<file path="config.mk">
export PLATFORM = ihp-sg13g2
export DESIGN_NAME = memory_arbiter
export DESIGN_NICKNAME = d
export VERILOG_FILES = /design/src/rtl/memory_arbiter.sv
export SDC_FILE = /design/constraint.sdc
export NUM_CORES = 1
export LEC_CHECK = 0
export ABC_AREA = 0
export BUFFER_PORTS_ARGS = -buffer_cell sg13g2_buf_2
export CAP_MARGIN = 15
export CORE_ASPECT_RATIO = 0.5
export CORE_MARGIN = 20
export CORE_UTILIZATION = 40
export CTS_BUF_LIST = sg13g2_buf_16
export CTS_CLUSTER_SIZE = 4
export DETAILED_ROUTE_END_ITERATION = 16
export GPL_TIMING_DRIVEN = 0
export PLACE_DENSITY = 0.81
export SYNTH_ARGS = -nofsm -noshare
export SYNTH_HDL_FRONTEND = slang
export SYNTH_SLANG_ARGS = --single-unit
</file>
<file path="constraint.sdc">
create_clock -name clock -period 1.1 [get_ports clock]
set_clock_uncertainty 0.15 [all_clocks]
set_input_delay 0.165 -clock clock [delete_from_list [all_inputs] [get_ports clock]]
set_output_delay 0.165 -clock clock [all_outputs]
set_load 0.05 [all_outputs]
</file>
<file path="src/rtl/memory_arbiter.sv">
`default_nettype none
// ============================================================================
//  Module   : memory_arbiter
//  Purpose  : Round-robin arbiter that shares one memory port between three
//             requesters (0 = instruction fetch, 1 = load/store, 2 = UART
//             loader). One transaction is outstanding at a time. The flow is
//             IDLE (arbitrate and accept), ISSUE (downstream handshake), then
//             WAIT_RESP (downstream completion).
//  Optional : MEMORY_ARBITER_WATCHDOG_EN builds a response watchdog. It aborts
//             WAIT_RESP after WATCHDOG_CYCLES cycles with a zero-data response
//             and a timeout_error pulse. Without it, WAIT_RESP waits forever.
//  Ports    :
//    clock, clear            - clock (rising edge), async active-low reset
//    chN_req_valid/ready     - per-channel request handshake (ready is
//                              combinational in the accepting IDLE cycle)
//    chN_req_write/address/write_data - per-channel request fields
//    chN_resp_valid          - one-cycle completion pulse to the owner
//    chN_resp_read_data      - read data while resp_valid, otherwise 0
//    mem_req_*               - downstream request (valid/ready handshake)
//    mem_resp_valid/read_data- downstream completion (reads and writes)
//    grant                   - owning channel, 3 when idle
//    timeout_error           - one-cycle pulse on a watchdog abort
//  Revision : 1.0  initial release
// ============================================================================
module memory_arbiter #(
  parameter int ADDRESS_WIDTH   = 32,
  parameter int DATA_WIDTH      = 32,
  parameter int WATCHDOG_CYCLES = 64
) (
  input  logic                     clock,
  input  logic                     clear,
  // channel 0 : instruction fetch
  input  logic                     ch0_req_valid,
  output logic                     ch0_req_ready,
  input  logic                     ch0_req_write,
  input  logic [ADDRESS_WIDTH-1:0] ch0_req_address,
  input  logic [DATA_WIDTH-1:0]    ch0_req_write_data,
  output logic                     ch0_resp_valid,
  output logic [DATA_WIDTH-1:0]    ch0_resp_read_data,
  // channel 1 : load/store
  input  logic                     ch1_req_valid,
  output logic                     ch1_req_ready,
  input  logic                     ch1_req_write,
  input  logic [ADDRESS_WIDTH-1:0] ch1_req_address,
  input  logic [DATA_WIDTH-1:0]    ch1_req_write_data,
  output logic                     ch1_resp_valid,
  output logic [DATA_WIDTH-1:0]    ch1_resp_read_data,
  // channel 2 : UART loader
  input  logic                     ch2_req_valid,
  output logic                     ch2_req_ready,
  input  logic                     ch2_req_write,
  input  logic [ADDRESS_WIDTH-1:0] ch2_req_address,
  input  logic [DATA_WIDTH-1:0]    ch2_req_write_data,
  output logic                     ch2_resp_valid,
  output logic [DATA_WIDTH-1:0]    ch2_resp_read_data,
  // downstream memory
  output logic                     mem_req_valid,
  input  logic                     mem_req_ready,
  output logic                     mem_req_write,
  output logic [ADDRESS_WIDTH-1:0] mem_req_address,
  output logic [DATA_WIDTH-1:0]    mem_req_write_data,
  input  logic                     mem_resp_valid,
  input  logic [DATA_WIDTH-1:0]    mem_resp_read_data,
  // status
  output logic [1:0]               grant,
  output logic                     timeout_error
);

  typedef enum logic [1:0] {
    IDLE      = 2'd0,
    ISSUE     = 2'd1,
    WAIT_RESP = 2'd2
  } state_t;

  localparam logic [1:0] NO_GRANT = 2'd3;

  if (WATCHDOG_CYCLES < 1) begin : g_watchdog_param_check
    $error("memory_arbiter: WATCHDOG_CYCLES must be at least 1");
  end

  state_t                   state;
  logic [1:0]               last_grant;
  logic                     lat_write;
  logic [ADDRESS_WIDTH-1:0] lat_address;
  logic [DATA_WIDTH-1:0]    lat_write_data;
  logic [2:0]               resp_pulse;
  logic [DATA_WIDTH-1:0]    resp_data;

  // Gather the channels into indexable form.
  logic [2:0]               req_valid;
  logic [2:0]               req_write;
  logic [ADDRESS_WIDTH-1:0] req_address    [3];
  logic [DATA_WIDTH-1:0]    req_write_data [3];

  assign req_valid         = {ch2_req_valid, ch1_req_valid, ch0_req_valid};
  assign req_write         = {ch2_req_write, ch1_req_write, ch0_req_write};
  assign req_address[0]    = ch0_req_address;
  assign req_address[1]    = ch1_req_address;
  assign req_address[2]    = ch2_req_address;
  assign req_write_data[0] = ch0_req_write_data;
  assign req_write_data[1] = ch1_req_write_data;
  assign req_write_data[2] = ch2_req_write_data;

  function automatic logic [1:0] next_ch(input logic [1:0] ch);
    return (ch >= 2'd2) ? 2'd0 : ch + 2'd1;
  endfunction

  // Round-robin search, starting one past the previous winner.
  logic [1:0] first_ch;
  logic [1:0] second_ch;
  logic [1:0] third_ch;
  logic [1:0] winner;
  logic       accept;

  always_comb begin
    first_ch  = next_ch(last_grant);
    second_ch = next_ch(first_ch);
    third_ch  = next_ch(second_ch);
    winner    = third_ch;
    if (req_valid[first_ch]) begin
      winner = first_ch;
    end else if (req_valid[second_ch]) begin
      winner = second_ch;
    end
  end

  // clear is folded in so that no ready can leak out while held in reset.
  assign accept = clear && (state == IDLE) && (|req_valid);

  assign ch0_req_ready = accept && (winner == 2'd0);
  assign ch1_req_ready = accept && (winner == 2'd1);
  assign ch2_req_ready = accept && (winner == 2'd2);

  assign mem_req_valid      = (state == ISSUE);
  assign mem_req_write      = lat_write;
  assign mem_req_address    = lat_address;
  assign mem_req_write_data = lat_write_data;

  assign ch0_resp_valid     = resp_pulse[0];
  assign ch1_resp_valid     = resp_pulse[1];
  assign ch2_resp_valid     = resp_pulse[2];
  assign ch0_resp_read_data = resp_pulse[0] ? resp_data : '0;
  assign ch1_resp_read_data = resp_pulse[1] ? resp_data : '0;
  assign ch2_resp_read_data = resp_pulse[2] ? resp_data : '0;

`ifdef MEMORY_ARBITER_WATCHDOG_EN
  localparam int WD_W = (WATCHDOG_CYCLES > 1) ? $clog2(WATCHDOG_CYCLES) : 1;
  localparam logic [WD_W-1:0] WD_LAST = WD_W'(WATCHDOG_CYCLES - 1);

  logic [WD_W-1:0] wd_count;
  logic            timeout_pulse;

  assign timeout_error = timeout_pulse;
`else
  assign timeout_error = 1'b0;
`endif

  always_ff @(posedge clock or negedge clear) begin
    if (!clear) begin
      state          <= IDLE;
      last_grant     <= 2'd2;
      grant          <= NO_GRANT;
      lat_write      <= 1'b0;
      lat_address    <= '0;
      lat_write_data <= '0;
      resp_pulse     <= 3'b000;
      resp_data      <= '0;
`ifdef MEMORY_ARBITER_WATCHDOG_EN
      wd_count       <= '0;
      timeout_pulse  <= 1'b0;
`endif
    end else begin
      // Completion outputs are single-cycle pulses.
      resp_pulse <= 3'b000;
      resp_data  <= '0;
`ifdef MEMORY_ARBITER_WATCHDOG_EN
      timeout_pulse <= 1'b0;
`endif
      case (state)
        IDLE: begin
          if (accept) begin
            lat_write      <= req_write[winner];
            lat_address    <= req_address[winner];
            lat_write_data <= req_write_data[winner];
            last_grant     <= winner;
            grant          <= winner;
            state          <= ISSUE;
          end
        end
        ISSUE: begin
          if (mem_req_ready) begin
`ifdef MEMORY_ARBITER_WATCHDOG_EN
            wd_count <= '0;
`endif
            state <= WAIT_RESP;
          end
        end
        WAIT_RESP: begin
          if (mem_resp_valid) begin
            resp_pulse[grant] <= 1'b1;
            // Write completions carry no data.
            resp_data <= lat_write ? '0 : mem_resp_read_data;
            grant     <= NO_GRANT;
            state     <= IDLE;
          end
`ifdef MEMORY_ARBITER_WATCHDOG_EN
          else if (wd_count == WD_LAST) begin
            resp_pulse[grant] <= 1'b1;
            timeout_pulse     <= 1'b1;
            grant             <= NO_GRANT;
            state             <= IDLE;
          end else begin
            wd_count <= wd_count + 1'b1;
          end
`endif
        end
        default: begin
          grant <= NO_GRANT;
          state <= IDLE;
        end
      endcase
    end
  end

endmodule
`default_nettype wire

</file>
**Word-level counts from Yosys, hierarchy flattened**

Cells that the tools add are included.

- $add $sub $neg: 3
- Magnitude comparators: 9
- Equality and inequality tests: 7
- Mux-type cells: 34
- Bitwise gates (word level): 2
- Reductions and logical operators: 12

Operator list:

| operator | number |
|---|---|
| $mux W32 | 10 |
| $bmux W32 S2 | 2 |
| $mux W2 | 10 |
| $lt A2 B3 Y1 const B | 4 |
| $pmux W2 S3 | 2 |
| $add A2 B1 Y2 const B | 3 |
| $bmux W1 S2 | 3 |
| $ge A2 B2 Y1 const B | 3 |
| $logic_and A1 B1 Y1 | 6 |
| $mux W3 | 2 |
| $reduce_and A3 Y1 | 2 |
| $eq A2 B1 Y1 const B | 2 |
| $eq A2 B2 Y1 const B | 2 |
| $logic_not A2 Y1 | 2 |
| $mux W1 | 4 |
| $ne A2 B2 Y1 const B | 2 |
| $ge A3 B3 Y1 const B | 1 |
| $not A2 Y3 | 1 |
| $reduce_or A3 Y1 | 1 |
| $demux W1 S2 | 1 |
| $ge A2 B1 Y1 const B | 1 |
| $ne A2 B1 Y1 const B | 1 |
| $reduce_and A2 Y1 | 1 |
| $not A1 Y1 | 1 |

- Register bits after elaboration: 106
- Bits of input ports: 234
- Output and inout bits: 171
- Logic and storage cells: 75

**Logic depth before layout (Yosys ltp)**

- Depth in word-level cells: 12
- Mapped depth: 8
- Gate-level depth less buffers: 5

**Least setup slack after synthesis**

OpenSTA, ideal clock, no wires.

- Kind: reg-to-output
- From: register state[0]
- To: output ch0_req_ready
- Arrival: 0.955 ns
- Data required time: 0.785 ns
- Slack: -0.170 ns
- Cell stages (with the launch flop): 8
- Path buffers: 3
- Cells stage by stage: dfrbpq_1 -> nor2_1 -> nand3_1 -> a221oi_1 -> buf_2 -> buf_8 -> buf_8 -> and2_1

- Word-level cells in the longest chain between the ends: 4

RTL lines:

| what | RTL line | source |
|---|---|---|
| start: declaration | 81 | `state_t state;` |
| start signal: assignment | 160 | `state <= IDLE;` |
| start signal: assignment | 187 | `state <= ISSUE;` |
| start signal: assignment | 195 | `state <= WAIT_RESP;` |
| $logic_not A2 Y1 | 128 | `assign accept = clear && (state == IDLE) && (\|req_valid);` |
| $logic_and A1 B1 Y1 (2 in a row) | 128 |  |
| $logic_and A1 B1 Y1 | 130 | `assign ch0_req_ready = accept && (winner == 2'd0);` |
| end: declaration | 34 | `output logic ch0_req_ready,` |

Every way passes these cells.

**Final worst setup path**

- From: register last_grant[0]
- To: register lat_address[14], in the netlist mem_req_address[14]

- Word-level cells in the longest chain between the ends: 12
- Elaborated cells on any way between the ends: 19
- Those cells by class: 3 x add/sub; 3 x order compare; 12 x mux; 1 x bitwise

RTL lines:

| what | RTL line | source |
|---|---|---|
| start: declaration | 82 | `logic [1:0] last_grant;` |
| start signal: assignment | 185 | `last_grant <= winner;` |
| $add A2 B1 Y2 or $ge A2 B2 Y1 (tied branches) | 105 | `return (ch >= 2'd2) ? 2'd0 : ch + 2'd1;` |
| $mux W2 (*) | 105 |  |
| $add A2 B1 Y2 or $ge A2 B2 Y1 (tied branches) | 105 |  |
| $mux W2 | 105 |  |
| $add A2 B1 Y2, or another cell as far along | 105 |  |
| $mux W2 or $mux W1 (tied branches) | 105, 122 |  |
| $mux W2 | 122 | `end else if (req_valid[second_ch]) begin` |
| $mux W2 (*) | 120 | `if (req_valid[first_ch]) begin` |
| $not A2 Y3 (implied by the code) (*) | 183 | `lat_address <= req_address[winner];` |
| $bmux W32 S2 (*) | 183 |  |
| $mux W32 (implied by the code) (*) (2 in a row) | 183 |  |
| end signal: assignment | 183 |  |
| end: declaration | 84 | `logic [ADDRESS_WIDTH-1:0] lat_address;` |

Mark *: on every way between the ends. The rest lies on a longest branch, timed or not. The select of a mux whose other input is x is not followed.
A chain may end at the register's enable or synchronous reset.

==> impl_metrics.json <==
{
  "outcome": "complete, but fails checks",
  "violations": "fanout limit, setup timing",
  "hp-class": "in -> reg",
  "use_metal4_pct": 2.92,
  "switching_power_mw": 7.69,
  "period_needed_ps": 1730,
  "cts.clk_slew.worst_paths_ps": 30,
  "slew_headroom_pct": 88.1,
  "coreArea_um2": 23700,
  "areaGrowthSynthToFinish_pct": 113,
  "synthDistinctLibCells": 24,
  "nNetsFinal": 1457,
  "sw_frac_of_total_pct": 35.2,
  "rows": 28,
  "synth_cells": 583,
  "drc": 0,
  "crit_type": "reg -> reg",
  "hold_slack_ps": 25.7,
  "placed_cells": 1043,
  "cts_buffers": 17,
  "drv_fanout": 1,
  "grt_pass1_vias": 7538,
  "drive_gt1_share_pct": 55.9,
  "viasPerCell": 7.00,
  "io-pin-count": 405,
  "antenna_cells": 0,
  "syn-cell-area_um2": 10100,
  "cts_tree": "built",
  "vias": 8646,
  "grt-ovfl-total": 0,
  "required_ps": 1040,
  "grt_most_used_layer": "Metal2",
  "ys_ff_latch": 106,
  "yosysSeqAreaShare_pct": 51.6,
  "combPwrFrac_pct": 47.3,
  "metal3_usage_pct": 17.3,
  "power.share.sequential_pct": 35.7,
  "n_tap_cell": 0,
  "p_int_mw": 14.1,
  "dr.pass1.iters": 5,
  "dieArea_um2": 40200,
  "rsz0062_at_grt": "true",
  "p_per_area_nw_per_um2": 1020,
  "rr_worst_depth": 11,
  "p_leak_nw": 523,
  "yosysWarnings": 1,
  "pwr-share-clk_pct": 17.0,
  "dp_hpwl_um": 31800,
  "max_freq_mhz": 577,
  "final_common_cell": "buf_2",
  "cts_buffer_depth": 2,
  "post-route-period-util_pct": 158,
  "clk_latency_ps": 220,
  "slew_violations": 0,
  "portBuffers": 403,
  "start_util_pct": 42.5,
  "place.gp.congestion": 0.523,
  "die_y_um": 152,
  "chipWidth_um": 264,
  "avgSynthCellArea_um2": 17.3,
  "htree_levels": 4,
  "arrival_ps": 1680,
  "synthesis.nets": 817,
  "grt_max_degree": 17,
  "finalHoldViolCount": 0,
  "grt_use_total_pct": 16.1,
  "routedWlPerCell_um": 48.6,
  "grt_use_metal2_pct": 47.8,
  "cap_violations": 0,
  "worstSetupStartpointType": "flip-flop",
  "wl_um": 60100,
  "fillers": 446,
  "worstSetupEndpointType": "flip-flop",
  "cts_root_buf": "buf_16",
  "ant_nets": 0,
  "stdcell_count": 1236,
  "final.setup.worst_slack_ps": -633,
  "crit_path_max_fanout": 8,
  "worst_slew_pin_slew_ps": 298,
  "ir_drop_mv": 15.8,
  "min_path_cells": 3,
  "layout_common_cells": "buf_2, buf_8, dfrbpq_1, dlygate4sd3_1, and2_1",
  "setup_viol": 205,
  "grt_pass1_wl_um": 70900,
  "grt_antenna_before_repair": 0,
  "cts_sinks": 106,
  "drt_iter0_markers": 1125
}
==> sequential cells by signal, indices dropped and copies added, names as in the netlist <==
name and flops:
mem_req_address 32, mem_req_write_data 32, resp_data 32, resp_pulse 3
grant 2, last_grant 2, state 2, mem_req_write 1
==> final cells by class <==
class                      instances  area (µm²)  area share (%)
clock inverter                    15        81.6           0.380
timing repair buffer             633        9660            45.0
sequential                       106        5210            24.2
clock buffer                      17         771            3.59
inverter                           5        34.5           0.161
buffer                            36        1000            4.67
multi-input combinational        423        4710            21.9
tie                                1        7.26          0.0338
==> critical path, stage by stage, from the launching register on <==
cell      delay, ps
dfrbpq_2        200
nand2b_1        110
o21ai_1          60
a221oi_1        190
buf_2           160
buf_8            90
buf_16           70
buf_2           150
buf_8           110
buf_2           130
nand2_1         100
nand2_1          70
==> worst paths after layout <==
check / startpoint / endpoint / slack (ps)
max in group asynchronous: clear / mem_req_write_data[17]$_DFFE_PN0P_ / 110
worst min-delay path: ch1_req_address[3] / mem_req_address[3]$_DFFE_PN0P_ / 30
worst min register to register: grant[1]$_DFFE_PN1P_ / resp_pulse[2]$_DFF_PN0_ / 170
min in group asynchronous: clear / resp_data[28]$_DFF_PN0_ / 170
worst max register to register: last_grant[0]$_DFFE_PN0P_ / mem_req_address[14]$_DFFE_PN0P_ / -630
worst max-delay path: last_grant[0]$_DFFE_PN0P_ / mem_req_address[14]$_DFFE_PN0P_ / -630
==> power groups by stage <==
stage | clock network (mW) | registers [mW] | logic, mW
floorplan | 0 | 9.33 | 2.54
global placement | 0 | 7.58 | 6.26
detailed placement | 0 | 7.60 | 6.55
CTS | 3.49 | 7.57 | 8.42
global route | 3.80 | 7.83 | 10.6
finish | 3.70 | 7.80 | 10.3
==> timing repair <==
| item | in CTS | in global routing |
|---|---|---|
| setup buffers | 58 | 35 |
| hold buffers | 89 | 0 |
| gates resized for setup | 423 | 199 |
| hold endpoints to repair | 90 | 0 |
| gates cloned | 0 | 0 |
| endpoints found under the setup margin | 208 | 219 |
| pin swaps | 20 | 39 |
==> Yosys cell counts <==
cell type | count | area share (%)
nand2_1 | 132 | 9.5
and2_1 | 130 | 12
dfrbpq_1 | 106 | 52
a22oi_1 | 66 | 7.1
mux2_1 | 65 | 12
buf_2 | 19 | 1.7
buf_1 | 18 | 1.3
buf_8 | 7 | 1.6
inv_1 | 5 | 0.27
nor2_1 | 5 | 0.36
o21ai_1 | 5 | 0.45
buf_4 | 4 | 0.58
nand2b_1 | 4 | 0.36
nand3_1 | 4 | 0.36
nor2b_1 | 3 | 0.27
a21oi_1 | 2 | 0.18
a21o_1 | 1 | 0.13
a221oi_1 | 1 | 0.14
and4_1 | 1 | 0.14
nor2_2 | 1 | 0.11
nor3_1 | 1 | 0.090
or2_1 | 1 | 0.090
or3_1 | 1 | 0.13
tielo | 1 | 0.072
==> logic make-up after synthesis <==
| kind of cell | synth area share [%] |
|---|---|
| AO/OA/AOI/OAI | 8.01 |
| buffers and inverters | 5.50 |
| flip-flops | 51.6 |
| multiplexers | 11.7 |
| other | 0.0721 |
| AND/OR/NAND/NOR | 23.1 |
==> per-layer routing <==
layer / up-vias / routed length, µm
Metal5: - / 75
Metal4: 20 / 10800
Metal3: 1007 / 18800
Metal2: 4282 / 30500
Metal1: 3337 / -
==> stage by stage <==
step / setup WS (ps) / power [mW] / area, µm² / utilization, % / setup TNS (ps)
floorplan: -84.1 / 11.9 / 10200 / - / -560
global placement: -1510 / 13.8 / 13900 / 58.6 / -176900
detailed placement: -1140 / 14.2 / 14300 / 60.3 / -69260
CTS: -502 / 19.5 / 20300 / 85.7 / -28930
global route: -662 / 22.2 / 21500 / 90.5 / -60420
finish: -633 / 21.8 / 21500 / 90.5 / -53530
Power figures use the tool's default switching activity.
